**src/rtl/clk_ctl_gen.sv**
```systemverilog
// clk_ctl_gen: EBOX clock control. Produces single-clk clock *enables* for the
// EBOX datapath channels under diagnostic function control: rate prescaler,
// run / single-step / conditional-step / burst modes, per-cycle stretch,
// MBOX stall handling, channel disable mask and error stop. No derived clocks.
module clk_ctl_gen #(
   parameter int NCHAN   = 3,   // gated datapath channels (1..BURST_W)
   parameter int BURST_W = 8,   // burst counter / load data width
   parameter int RATE_W  = 2,   // prescaler rate select width (<= BURST_W)
   parameter int TIME_W  = 2    // cycle-stretch select width
) (
   input  logic               clk,
   input  logic               FPGA_RESET_N,
   input  logic               func_valid,
   input  logic [2:0]         func_code,
   input  logic               ld_valid,
   input  logic [1:0]         ld_sel,
   input  logic [BURST_W-1:0] ld_data,
   input  logic [TIME_W-1:0]  time_sel,
   input  logic               mbox_wait,
   input  logic               mbox_resp,
   input  logic               error_in,
   output logic               mr_reset,
   output logic               running,
   output logic               ebox_clk_en,
   output logic [NCHAN-1:0]   chan_en,
   output logic               ebox_sync,
   output logic [BURST_W-1:0] burst_count,
   output logic               error_stop
);

   typedef enum logic [2:0] {
      S_IDLE,
      S_RUN,
      S_STEP,
      S_BURST,
      S_ERRSTOP
   } state_t;

   typedef enum logic [2:0] {
      F_STOP      = 3'd0,
      F_START     = 3'd1,
      F_SS        = 3'd2,
      F_COND_SS   = 3'd3,
      F_BURST     = 3'd4,
      F_CLR_RESET = 3'd5,
      F_SET_RESET = 3'd6,
      F_NOP       = 3'd7
   } func_t;

   typedef enum logic [1:0] {
      L_BURST  = 2'd0,
      L_RATE   = 2'd1,
      L_MASK   = 2'd2,
      L_ERR_EN = 2'd3
   } ld_t;

   // ---------------------------------------------------------------------
   // State registers
   // ---------------------------------------------------------------------
   state_t               state_q,     state_d;
   logic [RATE_W-1:0]    presc_q,     presc_d;
   logic [RATE_W-1:0]    rate_pend_q, rate_pend_d;   // last loaded rate_sel
   logic [RATE_W-1:0]    rate_act_q,  rate_act_d;    // rate the prescaler uses
   logic                 in_cyc_q,    in_cyc_d;      // first tick already taken
   logic [TIME_W-1:0]    tcnt_q,      tcnt_d;        // ticks taken this cycle
   logic [TIME_W-1:0]    time_lat_q,  time_lat_d;    // time_sel for this cycle
   logic [BURST_W-1:0]   burst_q,     burst_d;
   logic [NCHAN-1:0]     mask_q,      mask_d;
   logic                 err_en_q,    err_en_d;
   logic                 mr_reset_q,  mr_reset_d;
   logic                 running_q,   running_d;
   logic                 err_stop_q,  err_stop_d;
   logic                 clk_en_q,    clk_en_d;
   logic [NCHAN-1:0]     chan_en_q,   chan_en_d;
   logic                 sync_q,      sync_d;

   // ---------------------------------------------------------------------
   // Decoded strobes and per-clk cycle events
   // ---------------------------------------------------------------------
   logic run_now;    // current state issues EBOX cycles
   logic tick;       // prescaler terminal count this clk
   logic attempt;    // this tick is the completing tick of the cycle
   logic stall;      // completion held off by MBOX
   logic done;       // cycle completes this clk (before suppression)
   logic stop;       // STOP function this clk
   logic err;        // fatal error that stops the clock this clk
   logic fire;       // enable issued this clk
   logic first;      // first tick of a new EBOX cycle
   logic ld_burst, ld_rate, ld_mask, ld_err_en;

   // Decode the current clk's events from registered state and inputs.
   always_comb begin
      run_now   = (state_q == S_RUN) || (state_q == S_STEP) || (state_q == S_BURST);
      tick      = run_now && (presc_q == rate_act_q);
      // A cycle completes on tick number time_sel+1; the first tick of a cycle
      // compares against the live time_sel since nothing is latched yet.
      attempt   = tick && (in_cyc_q ? (tcnt_q == time_lat_q) : (time_sel == '0));
      // mr_reset held high keeps the EBOX moving even if the MBOX looks busy.
      stall     = attempt && mbox_wait && !mbox_resp && !mr_reset_q;
      done      = attempt && !stall;
      stop      = func_valid && (func_t'(func_code) == F_STOP);
      err       = run_now && error_in && err_en_q;
      fire      = done && !stop && !err;
      first     = tick && !in_cyc_q && !stop && !err;
      ld_burst  = ld_valid && (ld_t'(ld_sel) == L_BURST);
      ld_rate   = ld_valid && (ld_t'(ld_sel) == L_RATE);
      ld_mask   = ld_valid && (ld_t'(ld_sel) == L_MASK);
      ld_err_en = ld_valid && (ld_t'(ld_sel) == L_ERR_EN);
   end

   // Next-state logic for the mode FSM and all control registers.
   always_comb begin
      // NOTE: every signal assigned here gets a default first, so no path can
      // leave one unassigned and infer a latch.
      state_d     = state_q;
      presc_d     = presc_q;
      rate_pend_d = rate_pend_q;
      rate_act_d  = rate_act_q;
      in_cyc_d    = in_cyc_q;
      tcnt_d      = tcnt_q;
      time_lat_d  = time_lat_q;
      burst_d     = burst_q;
      mask_d      = mask_q;
      err_en_d    = err_en_q;
      mr_reset_d  = mr_reset_q;

      // Mode transitions: STOP beats error, error beats other functions.
      if (stop) begin
         state_d = S_IDLE;
      end else if (err) begin
         state_d = S_ERRSTOP;
      end else begin
         unique case (state_q)
            S_IDLE: begin
               if (func_valid) begin
                  case (func_t'(func_code))
                     F_START:   state_d = S_RUN;
                     F_SS:      state_d = S_STEP;
                     F_COND_SS: if (!mbox_wait) state_d = S_STEP;
                     F_BURST:   if (burst_q != '0) state_d = S_BURST;
                     default:   state_d = S_IDLE;
                  endcase
               end
            end
            S_STEP:  if (fire) state_d = S_IDLE;
            S_BURST: if (fire && (burst_q == BURST_W'(1))) state_d = S_IDLE;
            default: state_d = state_q;
         endcase
      end

      running_d  = (state_d == S_RUN) || (state_d == S_STEP) || (state_d == S_BURST);
      err_stop_d = (state_d == S_ERRSTOP);

      // Master reset register follows its own functions regardless of mode.
      if (func_valid && (func_t'(func_code) == F_CLR_RESET)) mr_reset_d = 1'b0;
      if (func_valid && (func_t'(func_code) == F_SET_RESET)) mr_reset_d = 1'b1;

      // Register loads; the function above already used the pre-load values.
      if (ld_rate)   rate_pend_d = ld_data[RATE_W-1:0];
      if (ld_mask)   mask_d      = ld_data[NCHAN-1:0];
      if (ld_err_en) err_en_d    = ld_data[0];

      // Burst count: decrement per issued burst enable; loads are locked out
      // while a burst is in flight so the count cannot be disturbed.
      if ((state_q == S_BURST) && fire) begin
         burst_d = burst_q - BURST_W'(1);
      end else if (ld_burst && (state_q != S_BURST)) begin
         burst_d = ld_data;
      end

      // A new rate only takes hold when the prescaler is at its wrap point
      // (or idle), so a running count never overshoots the new terminal value.
      if (!run_now || tick) rate_act_d = rate_pend_d;

      // Prescaler and EBOX cycle tracking.
      if (!running_d) begin
         presc_d  = '0;
         in_cyc_d = 1'b0;
         tcnt_d   = '0;
      end else if (run_now) begin
         if (tick) begin
            presc_d = '0;
            if (!in_cyc_q) time_lat_d = time_sel;
            if (done) begin
               in_cyc_d = 1'b0;
               tcnt_d   = '0;
            end else if (stall) begin
               // Hold the tick count so the completion is retried next tick.
               in_cyc_d = 1'b1;
            end else begin
               in_cyc_d = 1'b1;
               tcnt_d   = tcnt_q + TIME_W'(1);
            end
         end else begin
            presc_d = presc_q + RATE_W'(1);
         end
      end

      clk_en_d  = fire;
      chan_en_d = fire ? ~mask_q : '0;
      sync_d    = first;
   end

   // Clock all state and registered outputs; synchronous active-low reset.
   always_ff @(posedge clk) begin
      // NOTE: sequential state uses non-blocking assignments only, so every
      // register samples the pre-edge value of every other register.
      if (!FPGA_RESET_N) begin
         state_q     <= S_IDLE;
         presc_q     <= '0;
         rate_pend_q <= '0;
         rate_act_q  <= '0;
         in_cyc_q    <= 1'b0;
         tcnt_q      <= '0;
         time_lat_q  <= '0;
         burst_q     <= '0;
         mask_q      <= '0;
         err_en_q    <= 1'b0;
         mr_reset_q  <= 1'b1;
         running_q   <= 1'b0;
         err_stop_q  <= 1'b0;
         clk_en_q    <= 1'b0;
         chan_en_q   <= '0;
         sync_q      <= 1'b0;
      end else begin
         state_q     <= state_d;
         presc_q     <= presc_d;
         rate_pend_q <= rate_pend_d;
         rate_act_q  <= rate_act_d;
         in_cyc_q    <= in_cyc_d;
         tcnt_q      <= tcnt_d;
         time_lat_q  <= time_lat_d;
         burst_q     <= burst_d;
         mask_q      <= mask_d;
         err_en_q    <= err_en_d;
         mr_reset_q  <= mr_reset_d;
         running_q   <= running_d;
         err_stop_q  <= err_stop_d;
         clk_en_q    <= clk_en_d;
         chan_en_q   <= chan_en_d;
         sync_q      <= sync_d;
      end
   end

   assign mr_reset    = mr_reset_q;
   assign running     = running_q;
   assign ebox_clk_en = clk_en_q;
   assign chan_en     = chan_en_q;
   assign ebox_sync   = sync_q;
   assign burst_count = burst_q;
   assign error_stop  = err_stop_q;

endmodule
```
**config.mk**
```make
export PLATFORM = ihp-sg13g2
export DESIGN_NAME = clk_ctl_gen
export DESIGN_NICKNAME = d
export VERILOG_FILES = /design/src/rtl/clk_ctl_gen.sv
export SDC_FILE = /design/constraint.sdc
export NUM_CORES = 1
export LEC_CHECK = 0
export BUFFER_PORTS_ARGS = -buffer_cell sg13g2_buf_2
export CORE_MARGIN = 17
export CORE_UTILIZATION = 35
export CTS_CLUSTER_DIAMETER = 120
export CTS_CLUSTER_SIZE = 7
export DETAILED_ROUTE_END_ITERATION = 10
export PLACE_DENSITY = 0.6
export SLEW_MARGIN = 20
export SYNTH_ARGS = -nofsm -noshare
export SYNTH_HDL_FRONTEND = slang
export SYNTH_SLANG_ARGS = --single-unit
```
**constraint.sdc**
```tcl
create_clock -name clk -period 3.9 [get_ports clk]
set_clock_uncertainty 0.2 [all_clocks]
set_input_delay 0.195 -clock clk [delete_from_list [all_inputs] [get_ports clk]]
set_output_delay 0.195 -clock clk [all_outputs]
set_load 0.005 [all_outputs]
```
-- Word level (Yosys, flattened, before mapping)
Index checks and enable logic that the tools add are counted.
- $add $sub $neg: 3
- equality and inequality tests: 21
- muxes and demuxes: 17
- bitwise logic cells: 3
- reductions and logical operators: 47
- operators by type and width (cell ; count):
    $logic_and A1 B1 Y1 ; 23
    $mux W3 ; 7
    $eq A3 B2 Y1 const B ; 6
    $mux W8 ; 2
    $eq A3 B3 Y1 const B ; 4
    $pmux W3 S4 ; 1
    $eq A3 B1 Y1 const B ; 3
    $pmux W3 S3 ; 1
    $eq A8 B1 Y1 const B ; 1
    $mux W2 ; 4
    $reduce_bool A8 Y1 ; 1
    $sub A8 B1 Y8 const B ; 1
    $logic_not A1 Y1 ; 7
    $logic_not A3 Y1 ; 2
    $reduce_and A2 Y1 ; 3
    $logic_or A1 B1 Y1 ; 5
    $add A2 B1 Y2 const B ; 2
    $eq A2 B2 Y1 ; 2
    $eq A2 B2 Y1 const B ; 2
    $logic_not A2 Y1 ; 2
    $reduce_and A4 Y1 ; 1
    $ne A3 B2 Y1 const B ; 1
    $not A3 Y3 ; 1
    $reduce_and A3 Y1 ; 1
    other kinds (6) ; 8
- bits in registers: 34
- input port bits: 22
- output and inout bits: 16

-- Depth between registers and ports, before layout
Gate-level depths: netlist of the first run.
- word-level depth: 21
- depth in mapped cells: 8
- gate-level depth less buffers: 6

-- Worst setup path before layout of the first run
OpenSTA, ideal clock, no wires.
- path kind: reg2reg
- from: reg presc_q[0]
- to: reg time_lat_q[0]
- setup time: 0.122 ns
- arrival: 1.259 ns
- data required time: 3.578 ns
- slack: 2.319 ns
- stages on the path, launching flop included: 8
- buffers on the path: 1
- period minus slack after synthesis: 1.581 ns
- path through: dfrbpq_1 -> xnor2_1 -> nand4_1 -> a221oi_1 -> buf_2 -> a22oi_1 -> o21ai_1 -> mux2_1
- word-level cells in the longest chain between the ends: 19
- elaborated cells on any way between the ends: 22
- classes of those cells: eq/ne (4); mux (5); reduce/logical (13)
- ends and longest elaborated chain (item ; RTL line ; RTL):
    start: declaration ; 61 ; logic [RATE_W-1:0] presc_q, presc_d;
    start signal: assignment ; 227 ; presc_q <= presc_d;
    $eq A2 B2 Y1 * ; 94 ; tick = run_now && (presc_q == rate_act_q);
    $logic_and A1 B1 Y1 * ; 94 ;
    $logic_and A1 B1 Y1 ; 97 ; attempt = tick && (in_cyc_q ? (tcnt_q == time_lat_q) : (time_sel == '0));
    $logic_and A1 B1 Y1 (3 in a row) ; 99 ; stall = attempt && mbox_wait && !mbox_resp && !mr_reset_q;
    $logic_not A1 Y1 ; 100 ; done = attempt && !stall;
    $logic_and A1 B1 Y1 ; 100 ;
    $logic_and A1 B1 Y1 (2 in a row) ; 103 ; fire = done && !stop && !err;
    $logic_and A1 B1 Y1 ; 146 ; S_BURST: if (fire && (burst_q == BURST_W'(1))) state_d = S_IDLE;
    $mux W3 ; 146 ;
    $pmux W3 S3 ; 133 ; unique case (state_q)
    $mux W3 ; 130 ; end else if (err) begin
    $mux W3 ; 128 ; if (stop) begin
    $eq A3 B1 Y1 or $eq A3 B2 Y1 (tied branches) ; 151 ; running_d = (state_d == S_RUN) || (state_d == S_STEP) || (state_d == S_BURST);
    $logic_or A1 B1 Y1 (2 in a row) ; 151 ;
    $reduce_and A4 Y1 (no source line) * ; -- ;
    end signal: assignment ; 232 ; time_lat_q <= time_lat_d;
    end: declaration ; 66 ; logic [TIME_W-1:0] time_lat_q, time_lat_d;
Every way passes the cells marked *; elsewhere a longest branch is shown, timed or not.
A chain may end at the register's enable or synchronous reset.

-- Worst setup path in the final report of the first run
- from: reg state_q[2]
- to: reg burst_q[1], in the netlist burst_count[1]
- word-level cells in the longest chain between the ends: 14
- elaborated cells on any way between the ends: 22
- classes of those cells: eq/ne (4); mux (1); reduce/logical (17)
- ends and longest elaborated chain (item ; RTL line ; RTL):
    start: declaration ; 60 ; state_t state_q, state_d;
    start signal: assignment ; 226 ; state_q <= state_d;
    $eq A3 B1 Y1 or $eq A3 B2 Y1 (tied branches) ; 93 ; run_now = (state_q == S_RUN) || (state_q == S_STEP) || (state_q == S_BURST);
    $logic_or A1 B1 Y1 (2 in a row) ; 93 ;
    $logic_and A1 B1 Y1 ; 94 ;
    $logic_and A1 B1 Y1 ; 97 ;
    $logic_and A1 B1 Y1 (3 in a row) ; 99 ;
    $logic_not A1 Y1 ; 100 ;
    $logic_and A1 B1 Y1 ; 100 ;
    $logic_and A1 B1 Y1 (2 in a row) ; 103 ;
    $logic_and A1 B1 Y1 ; 165 ; if ((state_q == S_BURST) && fire) begin
    $mux W8 or $reduce_bool A2 Y1 (tied branches) ; -- ;
    end signal: assignment ; 233 ; burst_q <= burst_d;
    end: declaration ; 67 ; logic [BURST_W-1:0] burst_q, burst_d;
Several ways; a longest one is shown, not always the timed one.

==> report_table.html, run 1 <==
<table>
<tr><th>Metric</th><th>Value</th></tr>
<tr><th colspan="2">Critical path</th></tr>
<tr><td>Worst R2R Start</td><td>state_q[2]$_SDFF_PN0_</td></tr>
<tr><td>Worst reg2reg setup slack</td><td>1.86 ns</td></tr>
<tr><td>Worst reg2reg path depth</td><td>8</td></tr>
<tr><td>Data required time at the worst endpoint</td><td>3.79 ns</td></tr>
<tr><td>Critical path capture point type</td><td>flip-flop</td></tr>
<tr><td>Terminus of the critical flop-to-flop path</td><td>burst_count[1]$_SDFFE_PN0P_</td></tr>
<tr><td>Critical Path AT</td><td>1.93 ns</td></tr>
<tr><td>Worst Setup Path Type</td><td>reg -&gt; reg</td></tr>
<tr><td>Setup crit start kind</td><td>flip-flop</td></tr>
<tr><td>Critical Path Fanout Max</td><td>8</td></tr>
<tr><th colspan="2">Routing</th></tr>
<tr><td>Length of routed Metal3 wiring</td><td>2859 µm</td></tr>
<tr><td>Total iterations of the first detailed-routing run</td><td>4</td></tr>
<tr><td>Remaining antenna violation count</td><td>0</td></tr>
<tr><td>Number of vias after detailed routing</td><td>~1.7k</td></tr>
<tr><td>Routed wl Metal4</td><td>79 µm</td></tr>
<tr><td>Routed Wire Length</td><td>6627 µm</td></tr>
<tr><td>Remaining DRCs</td><td>0</td></tr>
<tr><td>Total routed wire length on the Metal2 layer</td><td>3688 µm</td></tr>
<tr><td>Initial detailed-routing violation count</td><td>174</td></tr>
<tr><td>Average wire per cell in the routed design</td><td>between 20 and 25 µm</td></tr>
<tr><td>Max Used Layer</td><td>Metal4</td></tr>
<tr><td>Post-detailed-route via-to-cell ratio</td><td>5.458</td></tr>
<tr><th colspan="2">Pwr</th></tr>
<tr><td>Reported net switching power</td><td>between 100 and 150 µW</td></tr>
<tr><td>Net switching share of the total power</td><td>0.1800</td></tr>
<tr><td>Internal power</td><td>603.8 µW</td></tr>
<tr><td>Clock share of power</td><td>0.243</td></tr>
<tr><td>PD cells</td><td>172.7 mW/mm²</td></tr>
<tr><td>Leakage</td><td>approximately 330 nW</td></tr>
<tr><td>Part of the total power dissipated in combinational logic</td><td>0.093</td></tr>
<tr><td>Highest ir drop seen on vdd</td><td>approximately 1.5 mV</td></tr>
<tr><td>Relative contribution of sequential cells to total power</td><td>0.663</td></tr>
<tr><td>Power after layout</td><td>736.7 µW</td></tr>
<tr><th colspan="2">Yosys</th></tr>
<tr><td>Main synth FF type</td><td>sg13g2_dfrbpq_1</td></tr>
<tr><td>Per-instance average area after synthesis</td><td>15.70 µm²</td></tr>
<tr><td>Register bit count reported by yosys</td><td>34</td></tr>
<tr><td>Netlist area before placement</td><td>0.003422 mm²</td></tr>
<tr><td>Yosys warning count</td><td>1</td></tr>
<tr><td>Number of instances in the synthesized netlist</td><td>218</td></tr>
<tr><td>Part of the Yosys area used for sequential elements</td><td>0.4868</td></tr>
<tr><td>Number of distinct library cells after synthesis</td><td>29</td></tr>
<tr><th colspan="2">Die</th></tr>
<tr><td>Die area</td><td>between 0.015 and 0.02 mm²</td></tr>
<tr><td>Number of primary I/O pins</td><td>38</td></tr>
<tr><td>Area of the core region</td><td>0.009299 mm²</td></tr>
<tr><td>Starting density of the core</td><td>0.3680</td></tr>
<tr><td>Number of well-tap cells placed</td><td>0</td></tr>
<tr><td>Number of standard-cell rows in the floorplan</td><td>25</td></tr>
<tr><td>Die Span X</td><td>132.9 µm</td></tr>
<tr><td>Die outline height</td><td>approximately 130 µm</td></tr>
<tr><th colspan="2">Clocking</th></tr>
<tr><td>Number of buffers created by CTS</td><td>9</td></tr>
<tr><td>Worst-Skew Late Latency</td><td>0.22 ns</td></tr>
<tr><td>Clock sink total</td><td>34</td></tr>
<tr><td>Library cell used as clock root buffer</td><td>sg13g2_buf_4</td></tr>
<tr><td>TritonCTS clock tree</td><td>done</td></tr>
<tr><td>Clock-pin slew reported for the worst setup and hold paths after clock tree synthesis</td><td>0.04 ns</td></tr>
<tr><td># Post-CTS Setup Buffers</td><td>0</td></tr>
<tr><td>H-Tree Level Count</td><td>3</td></tr>
<tr><td>Clock Tree Buf Depth</td><td>2</td></tr>
<tr><th colspan="2">STA</th></tr>
<tr><td>Maximum achievable frequency</td><td>between 0.4 and 0.5 GHz</td></tr>
<tr><td>Final setup violation count</td><td>0</td></tr>
<tr><td>Final Max Slew Viols</td><td>0</td></tr>
<tr><td>Total Negative Setup Slacks</td><td>0 ns</td></tr>
<tr><td>Ratio of final minimum period to clock period</td><td>0.5234</td></tr>
<tr><td>Worst slew margin relative to its limit</td><td>0.8478</td></tr>
<tr><td>Minimum clock period after layout</td><td>about 2.0 ns</td></tr>
<tr><td>Final hold violations</td><td>0</td></tr>
<tr><td>Number of max-fanout violations in the final report</td><td>0</td></tr>
<tr><td>RSZ-0062 raised after global routing</td><td>false</td></tr>
<tr><td>Actual slew at the worst max-slew pin</td><td>0.3816 ns</td></tr>
<tr><th colspan="2">Place</th></tr>
<tr><td>Quantity of I/O buffers inserted on ports</td><td>37</td></tr>
<tr><td>DP Cell Count</td><td>~290</td></tr>
<tr><td>Gpl congestion</td><td>0.4869</td></tr>
<tr><td>HPWL Detailed</td><td>just over 5000 µm</td></tr>
<tr><th colspan="2">Global routing</th></tr>
<tr><td>Global route total overflow</td><td>0</td></tr>
<tr><td>Initial antenna violation count</td><td>0</td></tr>
<tr><td>GRT Overall Usage</td><td>0.05421</td></tr>
<tr><td>First-pass GRT wire length</td><td>between 10,000 and 15,000 µm</td></tr>
<tr><td>Via count of the first global-routing pass</td><td>1,735</td></tr>
<tr><td>Pin count of the biggest net entering global routing</td><td>9</td></tr>
<tr><th colspan="2">Flow run</th></tr>
<tr><td>Count of maximum capacitance violations</td><td>0</td></tr>
<tr><th colspan="2">Cells and area</th></tr>
<tr><td>Number of non-filler instances in the completed layout</td><td>310</td></tr>
<tr><td>Layout cell share with drive strength beyond 1</td><td>0.1548</td></tr>
<tr><td>Net total in the final layout</td><td>328</td></tr>
<tr><td>P&amp;R area growth vs syn</td><td>24.66%</td></tr>
<tr><td>Filler cell count in the final layout</td><td>591</td></tr>
<tr><td>Total inserted antenna cells</td><td>0</td></tr>
<tr><th colspan="2">Hold path</th></tr>
<tr><td>Worst hold path depth</td><td>4</td></tr>
<tr><td>Hold Startpoint</td><td>func_code[0]</td></tr>
<tr><td>End point of the worst hold path</td><td>mr_reset$_SDFFE_PP1P_</td></tr>
<tr><td>Worst hold path class</td><td>in -&gt; reg</td></tr>
<tr><th colspan="2">Run status</th></tr>
<tr><td>Status</td><td>finished, final reports clean</td></tr>
</table>
[registers in the layout, summed over array words and instances, names as in the netlist, 2 cells and up]
| register | flops |
|---|---|
| burst_count | 8 |
| chan_en | 3 |
| mask_q | 3 |
| presc_q | 2 |
| rate_act_q | 2 |
| rate_pend_q | 2 |
| state_q | 3 |
| tcnt_q | 2 |
| time_lat_q | 2 |
[cell families after synthesis]
logic type	Yosys count	synth area share
AO/OA/AOI/OAI	43	0.1283
XOR/XNOR	4	0.01697
buffers and inverters	21	0.03924
flip-flops	34	0.4868
multiplexers	8	0.04242
other	1	0.002121
AND/OR/NAND/NOR	107	0.2842
[worst max path at each step]
stage	startpoint	slack [ns]	endpoint	depth (start not counted)
after detailed placement	state_q[2]$_SDFF_PN0_	1.92	burst_count[1]$_SDFFE_PN0P_	8
after global routing	state_q[2]$_SDFF_PN0_	1.66	burst_count[1]$_SDFFE_PN0P_	8
after CTS	state_q[2]$_SDFF_PN0_	1.89	burst_count[1]$_SDFFE_PN0P_	8
after floorplan	presc_q[0]$_SDFFE_PN0P_	2.32	time_lat_q[0]$_SDFFE_PN0P_	7
after global placement	state_q[2]$_SDFF_PN0_	1.96	burst_count[1]$_SDFFE_PN0P_	8
final	state_q[2]$_SDFF_PN0_	1.86	burst_count[1]$_SDFFE_PN0P_	8
[what timing repair did]
action                    CTS  global route
resized for setup           0             0
hold buffers                7             0
hold endpoints to repair    7             0
[placed cells by master (no fill, tap or decap)]
cell type / n
sg13g2_nor2b_1: 8
sg13g2_and3_1: 3
sg13g2_nor2_2: 1
sg13g2_xnor2_1: 4
sg13g2_or3_1: 1
sg13g2_dlygate4sd3_1: 7
sg13g2_or2_1: 2
sg13g2_and4_1: 2
sg13g2_nand3_1: 8
sg13g2_tiehi: 34
sg13g2_mux2_1: 8
sg13g2_nand2_1: 13
sg13g2_nor2_1: 17
sg13g2_buf_4: 9
sg13g2_nand2b_1: 10
sg13g2_a21oi_2: 1
sg13g2_nand3b_1: 1
sg13g2_nor4_1: 9
sg13g2_dfrbpq_1: 34
sg13g2_a221oi_1: 5
sg13g2_inv_1: 21
sg13g2_nor3_1: 12
sg13g2_o21ai_1: 9
sg13g2_a21o_1: 2
sg13g2_buf_1: 6
sg13g2_a21oi_1: 21
sg13g2_buf_2: 37
sg13g2_nand4_1: 5
sg13g2_a22oi_1: 5
sg13g2_and2_1: 15
[cell usage after synthesis, types with 4 or more instances]
cell | n | area share
sg13g2_nor2b_1 | 8 | 0.021
sg13g2_nor3_1 | 12 | 0.032
sg13g2_nand2b_1 | 10 | 0.027
sg13g2_a22oi_1 | 5 | 0.016
sg13g2_buf_1 | 4 | 0.0085
sg13g2_o21ai_1 | 9 | 0.024
sg13g2_nand4_1 | 5 | 0.016
sg13g2_mux2_1 | 8 | 0.042
sg13g2_and2_1 | 15 | 0.040
sg13g2_nand2_1 | 13 | 0.028
sg13g2_inv_1 | 15 | 0.024
sg13g2_nor2_1 | 17 | 0.036
sg13g2_xnor2_1 | 4 | 0.017
sg13g2_a21oi_1 | 21 | 0.056
sg13g2_dfrbpq_1 | 34 | 0.49
sg13g2_nand3_1 | 8 | 0.021
sg13g2_a221oi_1 | 5 | 0.021
sg13g2_nor4_1 | 9 | 0.029
[power groups by stage]
stage | clock network [mW] | registers [mW] | logic [mW]
2_1_floorplan | 0 | 0.493 | 0.0403
3_3_place_gp | 0 | 0.494 | 0.0636
3_5_place_dp | 0 | 0.494 | 0.0637
4_1_cts | 0.187 | 0.488 | 0.0683
5_1_grt | 0.201 | 0.489 | 0.0771
6_report | 0.179 | 0.489 | 0.0688
[critical path, cell delays in order (launching register included)]
cell	delay [ns]
sg13g2_dfrbpq_1	0.22
sg13g2_buf_1	0.15
sg13g2_inv_1	0.08
sg13g2_nand4_1	0.29
sg13g2_a221oi_1	0.28
sg13g2_buf_1	0.22
sg13g2_and2_1	0.22
sg13g2_a21oi_1	0.10
sg13g2_a221oi_1	0.13
[metal layers]
metal / up-vias / global-route usage
Metal5: - / 0
Metal3: 21 / 0.08529
Metal4: 0 / 0
Metal2: 735 / 0.1378
Metal1: 936 / -
[layout make-up]
cell class                 count  area (µm²)  share of cell area
tie                           34       246.8             0.05785
clock buffer                   9       130.6             0.03063
inverter                      15       81.65             0.01914
multi-input combinational    162        1615              0.3786
sequential                    34        1666              0.3905
clock inverter                 6       32.66            0.007656
timing repair buffer          50       493.5              0.1157
[through the flow]
stage	hold slack, ns	utilization	cell area, µm²	setup slack [ns]
final	0.02428	0.4587	4266	1.859
after global routing	0.007193	0.4587	4266	1.659
after CTS	0.01391	0.4587	4266	1.890
after detailed placement	0.04301	0.4289	3988	1.920
after global placement	0.04259	0.4289	3988	1.962
after floorplan	0.03313	-	3661	2.319
Power figures use the tool's default switching activity.
==> inputs of run 2 (changes only) <==
clock period = 2 ns   (was 3.9 ns; I/O delays follow)
==> report_table.html, run 2 (synthesized netlist as in run 1, its figures left out) <==
<table>
<tr><th>Metric</th><th>Value</th></tr>
<tr><th colspan="2">Pwr</th></tr>
<tr><td>PD cells</td><td>325.2 mW/mm² (+88%)</td></tr>
<tr><td>Relative contribution of sequential cells to total power</td><td>0.658 (-0.005)</td></tr>
<tr><td>Highest ir drop seen on vdd</td><td>1.997 mV (+35%)</td></tr>
<tr><td>Clock share of power</td><td>0.240 (-0.003)</td></tr>
<tr><td>Power after layout</td><td>1.448 mW (+97%)</td></tr>
<tr><td>Reported net switching power</td><td>260.6 µW (+97%)</td></tr>
<tr><td>Internal power</td><td>1.188 mW (+97%)</td></tr>
<tr><td>Part of the total power dissipated in combinational logic</td><td>0.102 (+0.009)</td></tr>
<tr><td>Net switching share of the total power</td><td>0.1799 (about the same)</td></tr>
<tr><td>Leakage</td><td>315.8 nW (-3.1%)</td></tr>
<tr><th colspan="2">Die</th></tr>
<tr><td>Area of the core region</td><td>0.009299 mm² (unchanged)</td></tr>
<tr><td>Die Span X</td><td>132.9 µm (unchanged)</td></tr>
<tr><td>Number of well-tap cells placed</td><td>0 (unchanged)</td></tr>
<tr><td>Number of primary I/O pins</td><td>38 (unchanged)</td></tr>
<tr><td>Starting density of the core</td><td>0.3680 (unchanged)</td></tr>
<tr><td>Die outline height</td><td>132.9 µm (unchanged)</td></tr>
<tr><td>Die area</td><td>0.01766 mm² (unchanged)</td></tr>
<tr><td>Number of standard-cell rows in the floorplan</td><td>25 (unchanged)</td></tr>
<tr><th colspan="2">STA</th></tr>
<tr><td>Minimum clock period after layout</td><td>1.737 ns (-0.3043 ns)</td></tr>
<tr><td>Ratio of final minimum period to clock period</td><td>0.8686 (+0.3451)</td></tr>
<tr><td>Final hold violations</td><td>0 (unchanged)</td></tr>
<tr><td>Number of max-fanout violations in the final report</td><td>0 (unchanged)</td></tr>
<tr><td>Final critical-path setup slack</td><td>0.2628 ns (-1.596 ns)</td></tr>
<tr><td>Maximum achievable frequency</td><td>0.5756 GHz (+18%)</td></tr>
<tr><td>Final Max Slew Viols</td><td>0 (unchanged)</td></tr>
<tr><td>Total Negative Setup Slacks</td><td>0 ns (unchanged)</td></tr>
<tr><td>Actual slew at the worst max-slew pin</td><td>0.3183 ns (-0.06339 ns)</td></tr>
<tr><td>RSZ-0062 raised after global routing</td><td>false</td></tr>
<tr><td>Final setup violation count</td><td>0 (unchanged)</td></tr>
<tr><td>Worst slew margin relative to its limit</td><td>0.8731 (+0.02528)</td></tr>
<tr><th colspan="2">Global routing</th></tr>
<tr><td>GRT Overall Usage</td><td>0.05818 (+0.003971)</td></tr>
<tr><td>Pin count of the biggest net entering global routing</td><td>9 (unchanged)</td></tr>
<tr><td>Global route total overflow</td><td>0 (unchanged)</td></tr>
<tr><td>Initial antenna violation count</td><td>0 (unchanged)</td></tr>
<tr><td>Via count of the first global-routing pass</td><td>1,849 (+6.6%)</td></tr>
<tr><td>First-pass GRT wire length</td><td>11,290 µm (+6.9%)</td></tr>
<tr><th colspan="2">Cells and area</th></tr>
<tr><td>Total inserted antenna cells</td><td>0 (unchanged)</td></tr>
<tr><td>Layout cell share with drive strength beyond 1</td><td>0.1472 (-0.007599)</td></tr>
<tr><td>Most common cell after layout, fill and taps aside</td><td>sg13g2_buf_2</td></tr>
<tr><td>Highest-count cells in the layout ignoring fill and taps</td><td>37 x sg13g2_buf_2, 34 x sg13g2_dfrbpq_1, 34 x sg13g2_tiehi</td></tr>
<tr><td>Flip-flop count of the largest register, all copies and words added</td><td>8 (unchanged)</td></tr>
<tr><td>Fin area</td><td>0.004454 mm² (+4.4%)</td></tr>
<tr><td>Filler cell count in the final layout</td><td>587 (-0.68%)</td></tr>
<tr><td>Net total in the final layout</td><td>344 (+4.9%)</td></tr>
<tr><td>P&amp;R area growth vs syn</td><td>30.17%</td></tr>
<tr><th colspan="2">Routing</th></tr>
<tr><td>Post-detailed-route via-to-cell ratio</td><td>5.420 (-0.69%)</td></tr>
<tr><td>Average wire per cell in the routed design</td><td>21.71 µm (+1.5%)</td></tr>
<tr><td>Remaining DRCs</td><td>0 (unchanged)</td></tr>
<tr><td>Initial detailed-routing violation count</td><td>101 (-42%)</td></tr>
<tr><td>Total iterations of the first detailed-routing run</td><td>4 (unchanged)</td></tr>
<tr><td>Routed Wire Length</td><td>7077 µm (+6.8%)</td></tr>
<tr><td>Remaining antenna violation count</td><td>0 (unchanged)</td></tr>
<tr><td>Number of vias after detailed routing</td><td>1,767 (+4.4%)</td></tr>
<tr><th colspan="2">Clocking</th></tr>
<tr><td>TritonCTS clock tree</td><td>done</td></tr>
<tr><td># Post-CTS Setup Buffers</td><td>0 (unchanged)</td></tr>
<tr><td>Number of gates given a new drive strength after cts</td><td>0 (unchanged)</td></tr>
<tr><td>Clock Tree Buf Depth</td><td>2 (unchanged)</td></tr>
<tr><td>Number of buffers created by CTS</td><td>9 (unchanged)</td></tr>
<tr><td>Library cell used as clock root buffer</td><td>sg13g2_buf_4</td></tr>
<tr><td>H-Tree Level Count</td><td>3 (unchanged)</td></tr>
<tr><td>Hold Buf Count CTS</td><td>15 (+8)</td></tr>
<tr><td>Clock-pin slew reported for the worst setup and hold paths after clock tree synthesis</td><td>0.04 ns (about the same)</td></tr>
<tr><td>Worst-Skew Late Latency</td><td>0.23 ns (about the same)</td></tr>
<tr><td>Clock sink total</td><td>34 (unchanged)</td></tr>
<tr><th colspan="2">Critical path</th></tr>
<tr><td>Worst reg2reg path depth</td><td>6 (-2)</td></tr>
<tr><td>Critical-path cell with the highest stage delay</td><td>sg13g2_nor4_1</td></tr>
<tr><td>Critical Path AT</td><td>1.65 ns (-0.28 ns)</td></tr>
<tr><td>Terminus of the critical flop-to-flop path</td><td>time_lat_q[1]$_SDFFE_PN0P_</td></tr>
<tr><td>Critical path capture point type</td><td>flip-flop</td></tr>
<tr><td>Longest individual stage delay on the worst path</td><td>0.23 ns (-0.06 ns)</td></tr>
<tr><td>Critical Path Fanout Max</td><td>5 (-3)</td></tr>
<tr><td>Cell-by-cell listing of the critical path</td><td>nor4_1 -&gt; nand4_1 -&gt; a221oi_1 -&gt; a21oi_1 -&gt; o21ai_1 -&gt; mux2_1</td></tr>
<tr><td>Setup crit start kind</td><td>flip-flop</td></tr>
<tr><td>Start point of the critical path</td><td>burst_count[6]$_SDFFE_PN0P_</td></tr>
<tr><td>Worst reg2reg setup slack</td><td>0.26 ns (-1.60 ns)</td></tr>
<tr><td>Worst Setup Path Type</td><td>reg -&gt; reg</td></tr>
<tr><td>Worst R2R Start</td><td>burst_count[6]$_SDFFE_PN0P_</td></tr>
<tr><td>Data required time at the worst endpoint</td><td>1.91 ns (-1.88 ns)</td></tr>
<tr><th colspan="2">Place</th></tr>
<tr><td>HPWL Detailed</td><td>5320 µm (+4.0%)</td></tr>
<tr><td>Quantity of I/O buffers inserted on ports</td><td>37 (unchanged)</td></tr>
<tr><td>Area after DPL</td><td>0.004046 mm² (+1.5%)</td></tr>
<tr><td>Post-place setup slack</td><td>0.2922 ns (-1.628 ns)</td></tr>
<tr><td>Gpl congestion</td><td>0.4950 (+1.7%)</td></tr>
<tr><th colspan="2">Run status</th></tr>
<tr><td>Status</td><td>finished, final reports clean</td></tr>
<tr><th colspan="2">Hold path</th></tr>
<tr><td>Hold Startpoint</td><td>ld_valid</td></tr>
<tr><td>Worst hold path depth</td><td>4 (unchanged)</td></tr>
<tr><td>End point of the worst hold path</td><td>err_en_q$_SDFFE_PN0P_</td></tr>
<tr><td>Worst hold path class</td><td>in -&gt; reg</td></tr>
<tr><th colspan="2">Flow run</th></tr>
<tr><td>Count of maximum capacitance violations</td><td>0 (unchanged)</td></tr>
</table>
==> run 2: worst max-delay path by stage <==
| stage | endpoint | slack (ns) | cells after the start |
|---|---|---|---|
| global route | presc_q[1]$_SDFFE_PN0P_ | 0.14 | 8 |
| finish | time_lat_q[1]$_SDFFE_PN0P_ | 0.26 | 6 |
| CTS | time_lat_q[1]$_SDFFE_PN0P_ | 0.29 | 6 |
| detailed placement | time_lat_q[1]$_SDFFE_PN0P_ | 0.29 | 6 |
| global placement | time_lat_q[1]$_SDFFE_PN0P_ | 0.30 | 6 |
| floorplan | time_lat_q[0]$_SDFFE_PN0P_ | 0.42 | 7 |
==> run 2: worst max-delay path, delay by kind of cell, from the launching register on <==
family	cells	cell delay, ns
AOI/OAI and AO/OA	3	0.56
muxes	1	0.20
and+or+nand+nor	2	0.43
DFF	1	0.22
==> run 2: area by class of cell <==
cell class,instances,area (µm²),area share
clock buffers,9,130.6,0.02933
clock inverters,6,32.66,0.007332
repair buffers,66,682.2,0.1532
multi-input cells,162,1615,0.3625
inverters,15,81.65,0.01833
flip-flops and latches,34,1666,0.3739
tie cells,34,246.8,0.05540
==> run 2: power by group through the flow <==
stage	Combinational, mW	Sequential [mW]	Clock, mW
global route	0.165	0.954	0.397
global placement	0.130	0.964	0
finish	0.148	0.953	0.347
detailed placement	0.130	0.964	0
CTS	0.147	0.953	0.361
floorplan	0.0787	0.962	0
==> run 2: per-layer routing <==
metal	GRT usage	wire, µm
Metal4	0	76
Metal2	0.1530	3991
Metal3	0.08771	3009
Metal5	0	0
==> run 2: stage by stage <==
step                      std cells  hold WS [ns]  utilization
after detailed placement        296       0.05049       0.4351
final                           326       0.01902       0.4790
after CTS                       326       0.01023       0.4790
after floorplan                 251      0.005757            -
after global placement          296       0.04141       0.4351
after global routing            326      0.006283       0.4790
